**config.mk**
```make
export PLATFORM = ihp-sg13g2
export DESIGN_NAME = cosim_watchdog_flat
export DESIGN_NICKNAME = d
export VERILOG_FILES = /design/src/rtl/cosim_pkg.sv /design/src/rtl/cosim_watchdog_if.sv /design/src/rtl/sat_counter.sv /design/src/rtl/cosim_watchdog.sv /design/src/flat_wrapper.sv
export SDC_FILE = /design/constraint.sdc
export NUM_CORES = 1
export LEC_CHECK = 0
export BUFFER_PORTS_ARGS = -buffer_cell sg13g2_buf_2
export CAP_MARGIN = 20
export CORE_MARGIN = 20
export CORE_UTILIZATION = 35
export DETAILED_ROUTE_END_ITERATION = 16
export GPL_TIMING_DRIVEN = 0
export PLACE_DENSITY = 0.59
export SKIP_LAST_GASP = 1
export SLEW_MARGIN = 15
export SYNTH_ARGS = -nofsm -noshare
export SYNTH_HDL_FRONTEND = slang
export SYNTH_SLANG_ARGS = --single-unit
```
**constraint.sdc**
```tcl
create_clock -name clock -period 6.1 [get_ports clock]
set_clock_uncertainty 0.05 [all_clocks]
set_input_delay 0.61 -clock clock [delete_from_list [all_inputs] [get_ports clock]]
set_output_delay 0.61 -clock clock [all_outputs]
set_load 0.01 [all_outputs]
```
**src/rtl/cosim_pkg.sv**
```systemverilog
// rtl/cosim_pkg.sv - shared types and constants for the cosim watchdog
//
// Purpose: outcome encoding reported to the harness, FSM state encoding,
// and the default counter width used by the watchdog.
// Ports: none (package).
package cosim_pkg;

   localparam int CYCLE_WIDTH_DEF = 64;

   // Outcome codes as seen by the cosim harness on the status bus.
   typedef enum logic [1:0] {
      ST_RUN      = 2'd0,
      ST_PASS     = 2'd1,
      ST_TIMEOUT  = 2'd2,
      ST_DUMP_END = 2'd3
   } status_e;

   typedef enum logic [1:0] {
      FSM_RUN    = 2'd0,
      FSM_FINISH = 2'd1,
      FSM_HALT   = 2'd2
   } fsm_e;

endpackage

```
**src/rtl/cosim_watchdog_if.sv**
```systemverilog
// rtl/cosim_watchdog_if.sv - finish handshake between watchdog and cosim harness
//
// Purpose: carries the run outcome from the watchdog to the harness.
// Signals:
//   finish_valid  watchdog -> harness  outcome available
//   status        watchdog -> harness  outcome code (RUN/PASS/TIMEOUT/DUMP_END)
//   finish_ready  harness -> watchdog  harness accepts outcome
// Modports: master (watchdog side), slave (harness side).
interface cosim_watchdog_if #(
   parameter int STATUS_WIDTH = 2
);
   logic                    finish_valid;
   logic                    finish_ready;
   logic [STATUS_WIDTH-1:0] status;

   modport master (output finish_valid, output status, input finish_ready);
   modport slave  (input finish_valid, input status, output finish_ready);
endinterface

```
**src/rtl/sat_counter.sv**
```systemverilog
// rtl/sat_counter.sv - saturating up-counter with synchronous clear
//
// Purpose: counts up on inc, holds at all-ones instead of wrapping.
// Ports:
//   clock  clock
//   reset  synchronous active-high reset (count -> 0)
//   clear  synchronous clear (count -> 0), wins over inc
//   inc    increment request
//   count  current value
module sat_counter #(
   parameter int WIDTH = 8
) (
   input  logic             clock,
   input  logic             reset,
   input  logic             clear,
   input  logic             inc,
   output logic [WIDTH-1:0] count
);

   always_ff @(posedge clock) begin
      if (reset || clear) begin
         count <= '0;
      end else if (inc && (count != '1)) begin
         count <= count + WIDTH'(1);
      end
   end

endmodule

```
**src/rtl/cosim_watchdog.sv**
```systemverilog
// rtl/cosim_watchdog.sv - end-of-simulation watchdog beside the DUT in the emulation top
//
// Purpose: counts cycles and retired instructions, gates the waveform trace
// window, detects end of run (DUT done, retire-idle timeout, trace-window
// end) and reports the outcome over a valid/ready finish handshake.
// Ports:
//   clock, reset   sole clock, synchronous active-high reset
//   dump_start     first traced cycle (quasi-static)
//   dump_end       cycle that ends the run with DUMP_END, 0 = off (quasi-static)
//   retire_valid   one instruction retired this cycle
//   done_req       DUT reports program completion
//   trace_en       waveform dump enable
//   cycle          cycles elapsed since reset release
//   retired        total retire count
//   fin            finish handshake (finish_valid/status out, finish_ready in)
module cosim_watchdog
   import cosim_pkg::*;
#(
   parameter int CYCLE_WIDTH  = CYCLE_WIDTH_DEF,
   parameter int IDLE_TIMEOUT = 10000,
   parameter int STATUS_WIDTH = 2
) (
   input  logic                   clock,
   input  logic                   reset,
   input  logic [CYCLE_WIDTH-1:0] dump_start,
   input  logic [CYCLE_WIDTH-1:0] dump_end,
   input  logic                   retire_valid,
   input  logic                   done_req,
   output logic                   trace_en,
   output logic [CYCLE_WIDTH-1:0] cycle,
   output logic [CYCLE_WIDTH-1:0] retired,
   cosim_watchdog_if.master       fin
);

   // A zero timeout still needs a legal one-bit counter; the check is disabled.
   localparam int IDLE_W = (IDLE_TIMEOUT > 0) ? $clog2(IDLE_TIMEOUT + 1) : 1;
   localparam logic [IDLE_W-1:0] IDLE_LAST =
      IDLE_W'((IDLE_TIMEOUT > 0) ? IDLE_TIMEOUT - 1 : 0);

   fsm_e              state;
   status_e           status_q;
   logic              finish_valid_q;
   logic [IDLE_W-1:0] idle;

   logic              running;
   logic              timeout_ev;
   logic              dump_end_ev;
   logic              any_ev;
   status_e           ev_status;

   assign running     = (state == FSM_RUN);
   assign timeout_ev  = (IDLE_TIMEOUT != 0) && !retire_valid && (idle == IDLE_LAST);
   assign dump_end_ev = (dump_end != '0) && (cycle == dump_end - CYCLE_WIDTH'(1));
   assign any_ev      = done_req || timeout_ev || dump_end_ev;

   always_comb begin
      ev_status = ST_RUN;
      if (done_req)         ev_status = ST_PASS;
      else if (timeout_ev)  ev_status = ST_TIMEOUT;
      else if (dump_end_ev) ev_status = ST_DUMP_END;
   end

   // The cycle count freezes on the triggering edge so it reports the cycle in
   // which the event was seen; the retire of that same cycle is still counted.
   sat_counter #(.WIDTH(CYCLE_WIDTH)) u_cycle (
      .clock (clock),
      .reset (reset),
      .clear (1'b0),
      .inc   (running && !any_ev),
      .count (cycle)
   );

   sat_counter #(.WIDTH(CYCLE_WIDTH)) u_retired (
      .clock (clock),
      .reset (reset),
      .clear (1'b0),
      .inc   (running && retire_valid),
      .count (retired)
   );

   sat_counter #(.WIDTH(IDLE_W)) u_idle (
      .clock (clock),
      .reset (reset),
      .clear (running && retire_valid),
      .inc   (running && !retire_valid),
      .count (idle)
   );

   always_ff @(posedge clock) begin
      if (reset) begin
         state          <= FSM_RUN;
         status_q       <= ST_RUN;
         finish_valid_q <= 1'b0;
      end else begin
         case (state)
            FSM_RUN: begin
               if (any_ev) begin
                  state          <= FSM_FINISH;
                  status_q       <= ev_status;
                  finish_valid_q <= 1'b1;
               end
            end
            FSM_FINISH: begin
               if (fin.finish_ready) begin
                  state          <= FSM_HALT;
                  finish_valid_q <= 1'b0;
               end
            end
            FSM_HALT: begin
               state <= FSM_HALT;
            end
            default: begin
               state          <= FSM_RUN;
               finish_valid_q <= 1'b0;
            end
         endcase
      end
   end

   assign trace_en = running && (cycle >= dump_start) &&
                     ((dump_end == '0) || (cycle < dump_end));

   assign fin.finish_valid = finish_valid_q;
   assign fin.status       = STATUS_WIDTH'(status_q);

endmodule

```
**src/flat_wrapper.sv**
```systemverilog
// flat-port wrapper written by rule: the top's interface ports become plain ports
module cosim_watchdog_flat import cosim_pkg::*;
#(
   parameter int CYCLE_WIDTH  = CYCLE_WIDTH_DEF,
   parameter int IDLE_TIMEOUT = 10000,
   parameter int STATUS_WIDTH = 2
)
  (clock, reset, dump_start, dump_end, retire_valid, done_req, trace_en, cycle, retired, fin_finish_valid, fin_status, fin_finish_ready);
  cosim_watchdog_if #(.STATUS_WIDTH(STATUS_WIDTH)) fin_i ();
  input  logic clock;
  input  logic reset;
  input  logic [CYCLE_WIDTH-1:0] dump_start;
  input  logic [CYCLE_WIDTH-1:0] dump_end;
  input  logic retire_valid;
  input  logic done_req;
  output logic trace_en;
  output logic [CYCLE_WIDTH-1:0] cycle;
  output logic [CYCLE_WIDTH-1:0] retired;
  output wire logic [$bits(fin_i.finish_valid)-1:0] fin_finish_valid;
  output wire logic [$bits(fin_i.status)-1:0] fin_status;
  input wire logic [$bits(fin_i.finish_ready)-1:0] fin_finish_ready;
  assign fin_finish_valid = fin_i.finish_valid;
  assign fin_status = fin_i.status;
  assign fin_i.finish_ready = fin_finish_ready;
  cosim_watchdog #(.CYCLE_WIDTH(CYCLE_WIDTH), .IDLE_TIMEOUT(IDLE_TIMEOUT), .STATUS_WIDTH(STATUS_WIDTH)) u_core (.clock(clock), .reset(reset), .dump_start(dump_start), .dump_end(dump_end), .retire_valid(retire_valid), .done_req(done_req), .trace_en(trace_en), .cycle(cycle), .retired(retired), .fin(fin_i));
endmodule
```
**ihp-sg13g2_excerpts/config.mk**
```make
# Some lines of ihp-sg13g2/config.mk
# A value set with ?= is a default, which the design's own settings replace.
export DONT_USE_CELLS += \
sg13g2_lgcp_1 \
sg13g2_sighold \
sg13g2_slgcp_1 \
sg13g2_dfrbp_2
export IO_PLACER_V ?= Metal2
export IO_PLACER_H ?= Metal3
export MIN_ROUTING_LAYER    ?= Metal2
export MAX_ROUTING_LAYER    ?= Metal5
```
**ihp-sg13g2_excerpts/tech.lef**
```lef
# Some lines of ihp-sg13g2/lef/sg13g2_tech.lef
LAYER Metal1
  TYPE ROUTING ;
  DIRECTION HORIZONTAL ;
  PITCH 0.42 ;
  WIDTH 0.16 ;
END Metal1
LAYER Metal2
  TYPE ROUTING ;
  DIRECTION VERTICAL ;
  PITCH 0.48 ;
  WIDTH 0.20 ;
END Metal2
LAYER Metal3
  TYPE ROUTING ;
  DIRECTION HORIZONTAL ;
  PITCH 0.42 ;
  WIDTH 0.20 ;
END Metal3
LAYER Metal4
  TYPE ROUTING ;
  DIRECTION VERTICAL ;
  PITCH 0.48 ;
  WIDTH 0.20 ;
END Metal4
LAYER Metal5
  TYPE ROUTING ;
  DIRECTION HORIZONTAL ;
  PITCH 0.42 ;
  WIDTH 0.20 ;
END Metal5
# Some lines of ihp-sg13g2/lef/sg13g2_stdcell.lef
SITE CoreSite
  CLASS CORE ;
  SIZE 0.48 BY 3.78 ;
END CoreSite
```
**ihp-sg13g2_excerpts/setRC.tcl**
```tcl
# Some lines of ihp-sg13g2/setRC.tcl
# kohm/um and pF/um, for estimates until the routed wires are extracted.
set_layer_rc -layer Metal2 -resistance 2.53519E-03 -capacitance 1.69121E-04
set_layer_rc -layer Metal3 -resistance 1.54329E-03 -capacitance 1.82832E-04
set_layer_rc -layer Metal4 -resistance 6.31424E-04 -capacitance 1.66454E-04
set_layer_rc -layer Metal5 -resistance 6.84051E-04 -capacitance 8.57431E-05
set_wire_rc -signal -resistance 2.07259E-03 -capacitance 1.73072E-04
set_wire_rc -clock -resistance 2.48603E-03 -capacitance 1.44812E-04
```
**ihp-sg13g2_excerpts/cells.lib**
```liberty
/* An excerpt, not the whole library; the values are those that the flow read. Cells: for some kinds
   of gate, the type with the most total area after synthesis of the first run. Some cells of the
   worst setup path after synthesis of the first run are included. Some of that path's arcs have
   their delay table, in full. Further tables are examples, with their first few index points only.
   Everything else is left out. */
/* ihp-sg13g2/lib/sg13g2_stdcell_typ_1p20V_25C.lib */
library (sg13g2_stdcell_typ_1p20V_25C) {
  delay_model : table_lookup;
  capacitive_load_unit (1,pf);
  leakage_power_unit : "1pW";
  time_unit : "1ns";
  voltage_unit : "1V";
  input_threshold_pct_fall : 50;
  input_threshold_pct_rise : 50;
  nom_temperature : 25;
  nom_voltage : 1.2;
  output_threshold_pct_fall : 50;
  output_threshold_pct_rise : 50;
  slew_lower_threshold_pct_fall : 20;
  slew_lower_threshold_pct_rise : 20;
  slew_upper_threshold_pct_fall : 80;
  slew_upper_threshold_pct_rise : 80;
  operating_conditions (sg13g2_stdcell_typ_1p20V_25C) {
    process : 1;
    temperature : 25;
    voltage : 1.2;
  }
  power_lut_template (POWER_7x7ds1) {
    variable_1 : input_transition_time;
    variable_2 : total_output_net_capacitance;
  }
  lu_table_template (TIMING_DELAY_7x7ds1) {
    variable_1 : input_net_transition;
    variable_2 : total_output_net_capacitance;
  }
  power_lut_template (passive_POWER_7x1ds1) {
    variable_1 : input_transition_time;
  }
  cell (sg13g2_buf_1) {
    area : 7.2576;
    cell_leakage_power : 110.317;
    pin (X) {
      direction : "output";
      function : "A";
    }
    pin (A) {
      direction : "input";
      capacitance : 0.00226339;
    }
  }
  cell (sg13g2_buf_4) {
    area : 14.5152;
    pin (X) {
      direction : "output";
      function : "A";
      timing () {
        related_pin : "A";
        timing_sense : positive_unate;
        timing_type : combinational;
        cell_fall (TIMING_DELAY_7x7ds1) {
          index_1 ("0.0186, 0.0966, 0.174, 0.3294, 0.6408, 1.263, 2.5074");
          index_2 ("0.001, 0.0936, 0.156, 0.2592, 0.432, 0.72, 1.2");
          values ( \
            "0.0624446, 0.126646, 0.162059, 0.219971, 0.3164, 0.47678, 0.744084", \
            "0.0998451, 0.165055, 0.200625, 0.258456, 0.354944, 0.515315, 0.782426", \
            "0.124525, 0.191821, 0.227359, 0.285247, 0.381483, 0.541902, 0.809068", \
            "0.159644, 0.231784, 0.267445, 0.325087, 0.421314, 0.581694, 0.848629", \
            "0.206049, 0.287523, 0.324136, 0.381138, 0.476863, 0.636349, 0.903047", \
            "0.260422, 0.356317, 0.393672, 0.451581, 0.546171, 0.704788, 0.970741", \
            "0.316414, 0.433542, 0.476436, 0.536923, 0.632485, 0.792146, 1.05667" \
          );
        }
      }
    }
    pin (A) {
      direction : "input";
      capacitance : 0.00370215;
    }
  }
  cell (sg13g2_dfrbpq_1) {
    area : 48.9888;
    cell_leakage_power : 510.516;
    pin (Q) {
      direction : "output";
      function : "IQ";
    }
    pin (CLK) {
      direction : "input";
      capacitance : 0.00276968;
      internal_power () {
        rise_power (passive_POWER_7x1ds1) {
          index_1 ("0.0186, 0.0966");
          values ( \
            "0.0110468, 0.0106605" \
          );
        }
      }
    }
    pin (D) {
      direction : "input";
      capacitance : 0.00141962;
    }
    pin (RESET_B) {
      direction : "input";
      capacitance : 0.00508666;
    }
    ff (IQ,IQN) {
      clear : "RESET_B'";
      clocked_on : "CLK";
      next_state : "D";
    }
  }
  cell (sg13g2_nor2_1) {
    area : 7.2576;
    cell_leakage_power : 82.9235;
    pin (Y) {
      direction : "output";
      function : "!(A+B)";
      internal_power () {
        related_pin : "B";
        rise_power (POWER_7x7ds1) {
          index_1 ("0.0186, 0.0966");
          index_2 ("0.001, 0.0234, 0.039");
          values ( \
            "0.00214703, 0.00254861, 0.00255102", \
            "0.00206685, 0.00230515, 0.00233929" \
          );
        }
      }
    }
    pin (A) {
      direction : "input";
      capacitance : 0.00304068;
    }
    pin (B) {
      direction : "input";
      capacitance : 0.00291906;
    }
  }
  cell (sg13g2_nor2b_1) {
    area : 9.072;
    pin (Y) {
      direction : "output";
      function : "!(A+!B_N)";
      timing () {
        related_pin : "B_N";
        timing_sense : positive_unate;
        timing_type : combinational;
        cell_fall (TIMING_DELAY_7x7ds1) {
          index_1 ("0.0186, 0.0966, 0.174, 0.3294, 0.6408, 1.263, 2.5074");
          index_2 ("0.001, 0.0234, 0.039, 0.0648, 0.108, 0.18, 0.3");
          values ( \
            "0.0589287, 0.112919, 0.147915, 0.205441, 0.3015, 0.46138, 0.72774", \
            "0.0923238, 0.147495, 0.182569, 0.240117, 0.336242, 0.49602, 0.762228", \
            "0.113054, 0.169206, 0.204346, 0.261917, 0.358008, 0.517771, 0.78403", \
            "0.141796, 0.200574, 0.23575, 0.293502, 0.38953, 0.549345, 0.81555", \
            "0.180153, 0.243676, 0.279303, 0.336598, 0.432651, 0.592597, 0.858562", \
            "0.227179, 0.300972, 0.337455, 0.394904, 0.490573, 0.650177, 0.915576", \
            "0.280666, 0.371576, 0.412031, 0.471462, 0.567971, 0.728887, 0.994759" \
          );
        }
      }
    }
    pin (A) {
      direction : "input";
      capacitance : 0.00292348;
    }
    pin (B_N) {
      direction : "input";
      capacitance : 0.00226593;
    }
  }
  cell (sg13g2_xnor2_1) {
    area : 14.5152;
    cell_leakage_power : 194.767;
    pin (Y) {
      direction : "output";
      function : "!(A^B)";
    }
    pin (A) {
      direction : "input";
      capacitance : 0.00562179;
    }
    pin (B) {
      direction : "input";
      capacitance : 0.00508831;
    }
  }
}
```
### Use of the excerpt's cells after synthesis of the first run

Instances and area:

| cell type | number | total area (sq um) |
|---|---|---|
| dfrbpq_1 | 147 | 7201.4 |
| nor2_1 | 219 | 1589.4 |
| buf_1 | 177 | 1284.6 |
| xnor2_1 | 78 | 1132.2 |
| nor2b_1 | 107 | 970.7 |
| buf_4 | 16 | 232.2 |
| other types (28) | 1149 | 11986.9 |
| total | 1893 | 24397.4 |

### Slew, load and delay along the worst setup path after synthesis of the first run

No wires, ideal clock.

| launch | value |
|---|---|
| kind | input-to-output |
| input arrival | 0.6100 ns |

Arcs:

| cell type | timing arc | edge in and out | input slew (ns) | fanout | load (pF) | arc delay (ns) |
|---|---|---|---|---|---|---|
| buf_4 | A -> X | fall -> fall | 0.0000 | 6 | 0.0197 | 0.0664 |
| or4_1 | A -> X | fall -> fall | 0.0294 | 1 | 0.0026 | 0.1961 |
| buf_2 | A -> X | fall -> fall | 0.0407 | 2 | 0.0061 | 0.0783 |
| or3_1 | A -> X | fall -> fall | 0.0239 | 1 | 0.0036 | 0.1433 |
| buf_4 | A -> X | fall -> fall | 0.0360 | 8 | 0.0269 | 0.0888 |
| nor4_2 | A -> Y | fall -> rise | 0.0357 | 3 | 0.0145 | 0.1977 |
| nand4_1 | B -> Y | rise -> fall | 0.1836 | 3 | 0.0083 | 0.1814 |
| nor2b_1 | B_N -> Y | fall -> fall | 0.1428 | 3 | 0.0082 | 0.1228 |
| mux2_1 | A1 -> X | fall -> fall | 0.0434 | 2 | 0.0054 | 0.1218 |
| and3_1 | B -> X | fall -> fall | 0.0426 | 2 | 0.0058 | 0.0895 |
| a221oi_1 | A1 -> Y | fall -> rise | 0.0312 | 1 | 0.0025 | 0.1251 |
| and4_1 | B -> X | rise -> rise | 0.1030 | 1 | 0.0100 | 0.1926 |

| at the end point | value |
|---|---|
| data arrival time | 2.2137 ns |
| data required time | 5.4400 ns |
| setup slack | 3.2263 ns |

==> impl_results.md, run 1 <==
* Outcome: finished with violations
* Failing checks: max-fanout violations
* WL Metal2 at 35,050 um
* DR vias at 14,320
* Avg WL per Cell at 29.61 um
* Setup Viol. Count Final at 0
* WP data arrival at 3.87 ns
* First-pass GRT wire length at 103,000 um
* Fin nets at 2,501
* Vias in the first global route at 14,280
* Most frequent CP cell: buf_1
* Max-fanout violation count at 1
* Post_cts resized at 0
* Routability cong. at 0.5625
* P&R area growth vs syn at 20.66%
* Worst-path cell chain: buf_2 > buf_1 > or4_1 > buf_2 > nor3_1 > buf_2 > buf_1 > nand4_1 > buf_2 > buf_4 > buf_1 > o21ai_1 > nand4_1 > a22oi_1 > nand4_1 > o21ai_1 > buf_4 > buf_1 > buf_8 > buf_1 > nor3_1 > mux2_1
* Pins over their slew limit at 0
* # diodes at 0
* Clock Path Buffers at 3
* WL final at 70,450 um
* Drt first pass iters at 5
* Count of final hold-check violations at 0
* Full die area at 92,430 sq um
* I/O pin count at 265
* Area of the mapped netlist at 24,400 sq um
* Metal4 Wirelength at 2775 um
* Min setup slack post-route at 2.433 ns
* Most frequent cells in the layout: buf_2 (248), buf_1 (241), nor2_1 (219)
* Period utilization at 60.11%
* Hold Crit Class: register to register
* Number of H-tree levels at 5
* HPWL Detailed at 59,340 um
* GRT Overall Usage at 9.709%
* Layout cell share with drive strength beyond 1 at 14.04%
* Largest net degree at the start of global routing at 17
* Well Taps at 0
* Row count at 69
* Synth Warn # at 1
* DRC at 0
* Yosys reg bits at 147
* Max-cap violations at 0
* Fin area at 29,440 sq um
* Multi-input logic area at 14,650 sq um
* CP peak stage delay at 0.27 ns
* Antenna Nets Post-Route at 0
* CTS tree: built
* Total grt overflow at 0
* Cell count after synthesis at 1,893
* Worst setup path class: input port to register
* Vias per cell at 6.017
* Clock root buffer: buf_8
* Starting density of the core at 35.50%
* # Post-CTS Setup Buffers at 0
* Setup Total Neg Slack at 0 ns
* Register Area at 7201 sq um
* Maximum clock frequency at 272.7 MHz
* Die X at 304.0 um
* Fillers at 4,473
* CP Data Required Time at 6.30 ns
* Placed cell areas at 27,860 sq um
* Slew HR at 83.40%
* Setup repair after global routing missed its margin: no
* Fin crit period at 3.667 ns
* Metal3 wire len at 32,530 um
* CTS Hold Bufs at 0
* Top FF cell, synth: dfrbpq_1
* Total CTS buffers at 49
* Worst-Skew Late Latency at 0.38 ns
* Slew @ Worst Pin at 0.4162 ns
* Startpoint types: input port
* Overall Power at 2.677 mW
* Register area share after synthesis at 29.52%
* Port bufs at 214
* DIE HEIGHT at 304.0 um
* DRT iter0 DRCs at 797
* Setup WS pre-CTS at 2.087 ns
* Endpoint type of the worst setup path: register
* Synth Area per Inst at 12.89 sq um
* Core box area at 68,730 sq um
* Most common cell after layout, fill and taps aside: buf_2
* CP Max Fanout at 8
* P_leak at 2555 nW
* Initial antenna violation count at 0
* Clock sinks at 147
* Synth cell types at 34
* Worst path slowest cell: buf_1
* Pwr dens at 90.92 nW/um^2
* VDD IR max at 1.534 mV
* Clk slew on worst S/H paths at 0.03 ns
## flip-flops by register name, indices dropped and copies added (netlist names)
name,count
u_core.fin.finish_valid,1
u_core.fin.status,2
u_core.state,2
u_core.u_cycle.count,64
u_core.u_idle.count,14
u_core.u_retired.count,64
## cells by family (layout without fill, tap and decap cells)
group	count (synthesis)	count (layout)	share of synthesized area [%]
AND/OR/NAND/NOR	988	988	38.11
buffers and inverters	334	674	10.40
AO/OA/AOI/OAI	224	224	9.337
XOR/XNOR	147	147	8.746
flip-flops	147	147	29.52
multiplexers	52	52	3.867
other	1	147	0.02975
## worst max-delay path: cells and delay by family
kind / cells / cell delay [ns]
buffers and inverters: 12 / 1.75
multiplexers: 1 / 0.16
AND/OR/NAND/NOR: 6 / 0.95
AO/OA/AOI/OAI: 3 / 0.40
## synth_stat cells (all sizes together) (68+ instances only)
| cell | instances | share of area (%) |
|---|---|---|
| buf | 234 | 8.2 |
| nor2 | 219 | 6.5 |
| dfrbpq | 147 | 30 |
| nand2 | 113 | 3.4 |
| nor2b | 107 | 4.0 |
| inv | 100 | 2.2 |
| o21ai | 98 | 3.6 |
| nand2b | 90 | 3.3 |
| nor3 | 79 | 3.0 |
| xnor2 | 78 | 4.6 |
| nor4 | 75 | 3.7 |
| xor2 | 69 | 4.1 |
| nand4 | 68 | 3.0 |
## per-layer routing
layer	vias to the layer above	track usage (%)	part of all wire, %
Metal2	6557	22.93	50
Metal3	392	16.26	46
Metal5	-	0	0.13
Metal4	14	0.3260	3.9
Metal1	7352	-	-
## final cells by class
| type | count | area share, % |
|---|---|---|
| Buffer | 234 | 6.761 |
| Clock buffer | 49 | 5.109 |
| Clock inverter | 13 | 0.2404 |
| Inverter | 100 | 1.855 |
| Multi-Input combinational cell | 1411 | 49.78 |
| Sequential cell | 147 | 24.46 |
| Tie cell | 147 | 3.624 |
| Timing Repair Buffer | 278 | 8.173 |
## stage by stage
step,utilization [%],hold slack (ns),std cells
finish,42.83,0.2448,2379
CTS,42.83,0.2497,2379
detailed placement,40.54,0.2436,2317
global placement,39.86,0.2266,2253
global route,42.83,0.2672,2379
floorplan,-,0.2148,2039
## report_power, final
group / total [mW] / internal (mW) / switching, mW
sequential: 1.31 / 1.31 / 0.00183
combinational: 0.202 / 0.0773 / 0.124
clock: 1.16 / 0.785 / 0.374
total: 2.68 / 2.17 / 0.500
## path summary, 6_finish.rpt
kind | startpoint | endpoint | slack (ns) | cells past startpoint
setup / recovery | dump_end[18] | u_core.u_cycle.count[33] | 2.43 | 22
hold / removal | u_core.u_idle.count[9] | u_core.u_idle.count[9] | 0.24 | 2
setup reg to reg | u_core.u_cycle.count[18] | u_core.u_cycle.count[33] | 2.47 | 18
hold reg to reg | u_core.u_idle.count[9] | u_core.u_idle.count[9] | 0.24 | 2
No activity file was read; power rests on OpenSTA's default activity.
==> run 2, diff against run 1 <==
==> constraint.sdc (replaced) <==
create_clock -name clock -period 3.7 [get_ports clock]
set_clock_uncertainty 0.05 [all_clocks]
set_input_delay 0.37 -clock clock [delete_from_list [all_inputs] [get_ports clock]]
set_output_delay 0.37 -clock clock [all_outputs]
set_load 0.01 [all_outputs]
==> run 2 against run 1 <==
  * The flow still finishes with violations (max-fanout violations)
  * Sequential power is 66% higher
  * Utilization about the same
  * Critical path type is now register to register
  * Cell count about the same
==> impl_results.md, run 2 (synthesized netlist as in run 1, its figures left out) <==
* CP peak stage delay at 0.35 ns
* Fillers at 4,473
* Vias in the first global route at 14,280
* HPWL Detailed at 59,340 um
* Period utilization at 93.52%
* DIE HEIGHT at 304.0 um
* Buf/Inv on CP at 9
* Max-cap violations at 0
* Pwr dens at 149.7 nW/um^2
* Worst-path cell chain: buf_2 > buf_1 > and4_1 > buf_1 > nand4_1 > buf_1 > nor4_1 > nand3_1 > buf_4 > or4_1 > nor3_1 > nor3_1 > o21ai_1 > buf_4 > buf_1 > buf_8 > buf_1 > nor3_1 > mux2_1
* WHS Endpoint: u_core.state[1]
* Worst path slowest cell: nor3_1
* Worst setup path class: register to register
* Top Registers: u_core.u_cycle.count: 64 flops, u_core.u_retired.count: 64 flops, u_core.u_idle.count: 14 flops
* Register Area at 7201 sq um
* First-pass GRT wire length at 103,000 um
* P_leak at 2555 nW
* Fin crit period at 3.460 ns
* Hold_sp: fin_finish_ready
* Post_cts resized at 0
* Worst R2R Setup Slack at 0.24 ns
* Fin nets at 2,502
* Max-fanout violation count at 1
* CTS tree: built
* Antenna Nets Post-Route at 0
* Failing checks: max-fanout violations
* Total grt overflow at 0
* Avg WL per Cell at 29.61 um
* Overall Power at 4.410 mW
* WL final at 70,480 um
* Endpoint type of the worst setup path: register
* R2R cell count at 19
* Drt first pass iters at 5
* Slew HR at 83.47%
* Layout cell share with drive strength beyond 1 at 14.08%
* Hold Crit Class: input port to register
* Routability cong. at 0.5625
* # diodes at 0
* DR vias at 14,370
* Count of final hold-check violations at 0
* Initial antenna violation count at 0
* Starting density of the core at 35.50%
* Min setup slack post-route at 0.2397 ns
* Most frequent CP cell: buf_1
* Pins over their slew limit at 0
* GRT Overall Usage at 9.709%
* VDD IR max at 2.529 mV
* Startpoint types: register
* R2r endpoint: u_core.u_cycle.count[33]
* Die X at 304.0 um
* Setup Viol. Count Final at 0
* Worst setup startpoint: u_core.u_cycle.count[18]
* Multi-input logic area at 14,650 sq um
* Setup WS pre-CTS at -0.07293 ns
* Clock root buffer: buf_8
* Full die area at 92,430 sq um
* CTS Hold Bufs at 0
* Core box area at 68,730 sq um
* Port bufs at 214
* Maximum clock frequency at 289.0 MHz
* Most frequent cells in the layout: buf_2 (248), buf_1 (241), nor2_1 (219)
* Vias per cell at 6.036
* WP data arrival at 3.66 ns
* Most common cell after layout, fill and taps aside: buf_2
* Clock sinks at 147
* Hold Crit Depth at 3
* DRT iter0 DRCs at 734
* FF-to-FF Start: u_core.u_cycle.count[18]
* Largest net degree at the start of global routing at 17
* I/O pin count at 265
* CP Data Required Time at 3.90 ns
* Number of H-tree levels at 5
* Clk slew on worst S/H paths at 0.03 ns
* Clock Path Buffers at 3
* Row count at 69
* Total CTS buffers at 49
* CP delay by family, top: simple AND/OR/NAND/NOR gates
* CP Max Fanout at 8
* Worst-Skew Late Latency at 0.38 ns
* DRC at 0
* P&R area growth vs syn at 20.72%
* Well Taps at 0
* Slew @ Worst Pin at 0.4145 ns
* Outcome: finished with violations
## run 2: area by class of cell
cell class | instances | area share (%)
Multi-Input combinational cell | 1411 | 49.75
Sequential cell | 147 | 24.45
Timing Repair Buffer | 279 | 8.218
Buffer | 234 | 6.758
Clock buffer | 49 | 5.107
Tie cell | 147 | 3.622
Inverter | 100 | 1.854
Clock inverter | 13 | 0.2403
## run 2: report_power, final
group          switching [mW]  internal (mW)
registers             0.00301           2.16
logic                   0.206          0.127
clock network           0.615           1.29
total                   0.824           3.58
## run 2: how the worst max path moves through the flow
stage / slack, ns / to / cells after the start
6_report: 0.24 / u_core.u_cycle.count[33] / 19
5_1_grt: -0.02 / u_core.u_cycle.count[33] / 19
4_1_cts: 0.03 / u_core.u_cycle.count[33] / 18
3_5_place_dp: -0.07 / u_core.u_cycle.count[33] / 22
3_3_place_gp: 0.60 / u_core.fin.status[0] / 16
2_1_floorplan: 1.16 / u_core.u_cycle.count[10] / 15
## run 2: through the flow
| stage | std cells | utilization, % | hold WS (ns) | TNS (ns) | cell area (sq um) |
|---|---|---|---|---|---|
| 6_report | 2380 | 42.85 | 0.1470 | 0 | 29450 |
| 5_1_grt | 2380 | 42.85 | 0.1360 | -0.03093 | 29450 |
| 4_1_cts | 2379 | 42.83 | 0.1226 | 0 | 29440 |
| 3_5_place_dp | 2317 | 40.54 | 0.2436 | -0.7316 | 27860 |
| 3_3_place_gp | 2253 | 39.86 | 0.2266 | 0 | 27400 |
| 2_1_floorplan | 2039 | - | 0.2148 | 0 | 25460 |
## run 2: tightest hold or removal path: stages
cell and delay, ns:
buf_2 0.07, nand3b_1 0.04, a21oi_1 0.05
## run 2: repair_timing
item | 4_1_cts | 5_1_grt
endpoints found under the setup margin | 0 | 24
setup buffers | 0 | 1
endpoints found under the hold margin | 0 | 0
## run 2: per-layer routing
metal   global-route usage, %  wire, um
Metal2                  22.93     35180
Metal3                  16.26     32650
Metal4                 0.3260      2585
Metal5                      0        71
==> run 3, diff against run 2 <==
--- a/config.mk
+++ b/config.mk
@@ -11,7 +11,6 @@
 export CORE_UTILIZATION = 35
 export DETAILED_ROUTE_END_ITERATION = 16
 export GPL_TIMING_DRIVEN = 0
-export PLACE_DENSITY = 0.59
 export SKIP_LAST_GASP = 1
 export SLEW_MARGIN = 15
 export SYNTH_ARGS = -nofsm -noshare
==> run 3 against run 2 <==
  * The run still ends with max-fanout violations unresolved
  * Clock-buffer cell count unchanged
  * Cell count unchanged
  * Combinational power about the same
  * Critical endpoint is now u_core.fin.status[1]
  * Largest power group unchanged
==> impl_results.md, run 3 (synthesized netlist as in run 1, its figures left out) <==
* Fin crit period at 3.391 ns
* DRT iter0 DRCs at 945
* Clock Path Buffers at 3
* Worst-path cell chain: buf_2 > buf_1 > or4_1 > buf_2 > nor3_1 > buf_2 > buf_1 > nand4_1 > buf_2 > buf_4 > buf_1 > nor4_1 > mux2_1 > a21oi_1 > nand4_1 > nor4_2 > buf_8 > buf_1 > nand4_1 > a21oi_1
* HPWL Detailed at 59,710 um
* Port bufs at 214
* Total CTS buffers at 49
* Largest net degree at the start of global routing at 17
* Routability cong. at 0.5743
* DRC at 0
* P_leak at 2576 nW
* Non-filler cells, final at 2,380
* Clock root buffer: buf_8
* Period utilization at 91.65%
* Starting density of the core at 35.50%
* CTS tree: built
* Row count at 69
* Pwr dens at 151.4 nW/um^2
* Placed cell count at 2,317
* Max-fanout violation count at 1
* Setup Viol. Count Final at 0
* CP Data Required Time at 3.91 ns
* Startpoint types: input port
* Worst setup path class: input port to register
* Fillers at 4,374
* Initial antenna violation count at 0
* Worst path slowest cell: nor4_2
* GRT Overall Usage at 9.887%
* Avg WL per Cell at 30.11 um
* VDD IR max at 2.815 mV
* Die X at 304.0 um
* Failing checks: max-fanout violations
* CP Max Fanout at 8
* Core box area at 68,730 sq um
* Worst R2R Setup Slack at 0.37 ns
* Top Registers: u_core.u_cycle.count: 64 flops, u_core.u_retired.count: 64 flops, u_core.u_idle.count: 14 flops
* Clock sinks at 147
* I/O pin count at 265
* Fin nets at 2,502
* CP peak stage delay at 0.44 ns
* First-pass GRT wire length at 104,800 um
* Vias per cell at 6.156
* Count of final hold-check violations at 0
* Hold Crit Class: input port to register
* Setup repair after global routing missed its margin: no
* WP data arrival at 3.60 ns
* Drt first pass iters at 5
* # diodes at 0
* Outcome: finished with violations
* Most frequent cells in the layout: buf_2 (249), buf_1 (240), nor2_1 (219)
* DR vias at 14,650
* Min setup slack post-route at 0.3090 ns
* Endpoint type of the worst setup path: register
* P&R area growth vs syn at 20.73%
* Number of H-tree levels at 5
* Clk slew on worst S/H paths at 0.02 ns
* Max-cap violations at 0
* Maximum clock frequency at 294.9 MHz
* WL final at 71,650 um
* Setup Total Neg Slack at 0 ns
* DIE HEIGHT at 304.0 um
* Antenna Nets Post-Route at 0
* Layout cell share with drive strength beyond 1 at 14.12%
* Vias in the first global route at 14,290
* Setup WS pre-CTS at -0.08303 ns
* Slew HR at 82.38%
* Full die area at 92,430 sq um
* Worst-Skew Late Latency at 0.39 ns
* Pins over their slew limit at 0
* Most common cell after layout, fill and taps aside: buf_2
* Placed cell areas at 27,860 sq um
* Fin area at 29,460 sq um
* Well Taps at 0
* Slew @ Worst Pin at 0.4417 ns
* Total grt overflow at 0
## run 3: layout make-up
type                       instances  area (sq um)  share of cell area [%]
multi-input combinational       1411         14650                   49.75
sequential                       147          7201                   24.45
timing repair buffer             279          2422                   8.223
buffer                           234          1990                   6.757
clock buffer                      49          1504                   5.107
tie                              147          1067                   3.622
inverter                         100         546.1                   1.854
clock inverter                    13         70.76                  0.2402
## run 3: worst max-delay path, delay by kind of cell
kind | cells | cell delay (ns)
and+or+nand+nor | 7 | 1.45
buffers and inverters | 10 | 1.35
muxes | 1 | 0.24
AOI/OAI and AO/OA | 2 | 0.17
## run 3: repair_timing
item | CTS | global route
setup endpoints to repair | 0 | 26
hold buffers | 0 | 0
gates resized for setup | 0 | 1
setup buffers | 0 | 1
## run 3: per-stage QoR
stage	power, mW	util [%]	hold WS [ns]
after CTS	4.477	42.83	0.07262
after global routing	4.595	42.86	0.08204
after detailed placement	2.512	40.54	0.2401
after global placement	2.494	39.86	0.2277
final	4.459	42.86	0.1484
after floorplan	2.391	-	0.2148
## run 3: worst paths after layout
check,from,end,cells after the start
setup / recovery,dump_end[18],u_core.fin.status[1],20
hold reg to reg,u_core.u_idle.count[9],u_core.u_idle.count[9],2
hold / removal,fin_finish_ready,u_core.state[1],3
setup reg to reg,u_core.u_cycle.count[18],u_core.u_cycle.count[60],19
## run 3: where the power goes
| group | switching, mW | total, mW | internal [mW] |
|---|---|---|---|
| clock | 0.662 | 1.96 | 1.29 |
| combinational | 0.207 | 0.335 | 0.127 |
| sequential | 0.00268 | 2.17 | 2.16 |
## run 3: routing by layer
| metal | vias to the layer above | GRT usage (%) | routed length, um |
|---|---|---|---|
| Metal5 | - | 0 | 81 |
| Metal1 | 7347 | - | - |
| Metal2 | 6736 | 23.61 | 35510 |
| Metal3 | 560 | 16.25 | 32420 |
| Metal4 | 8 | 0.4591 | 3645 |
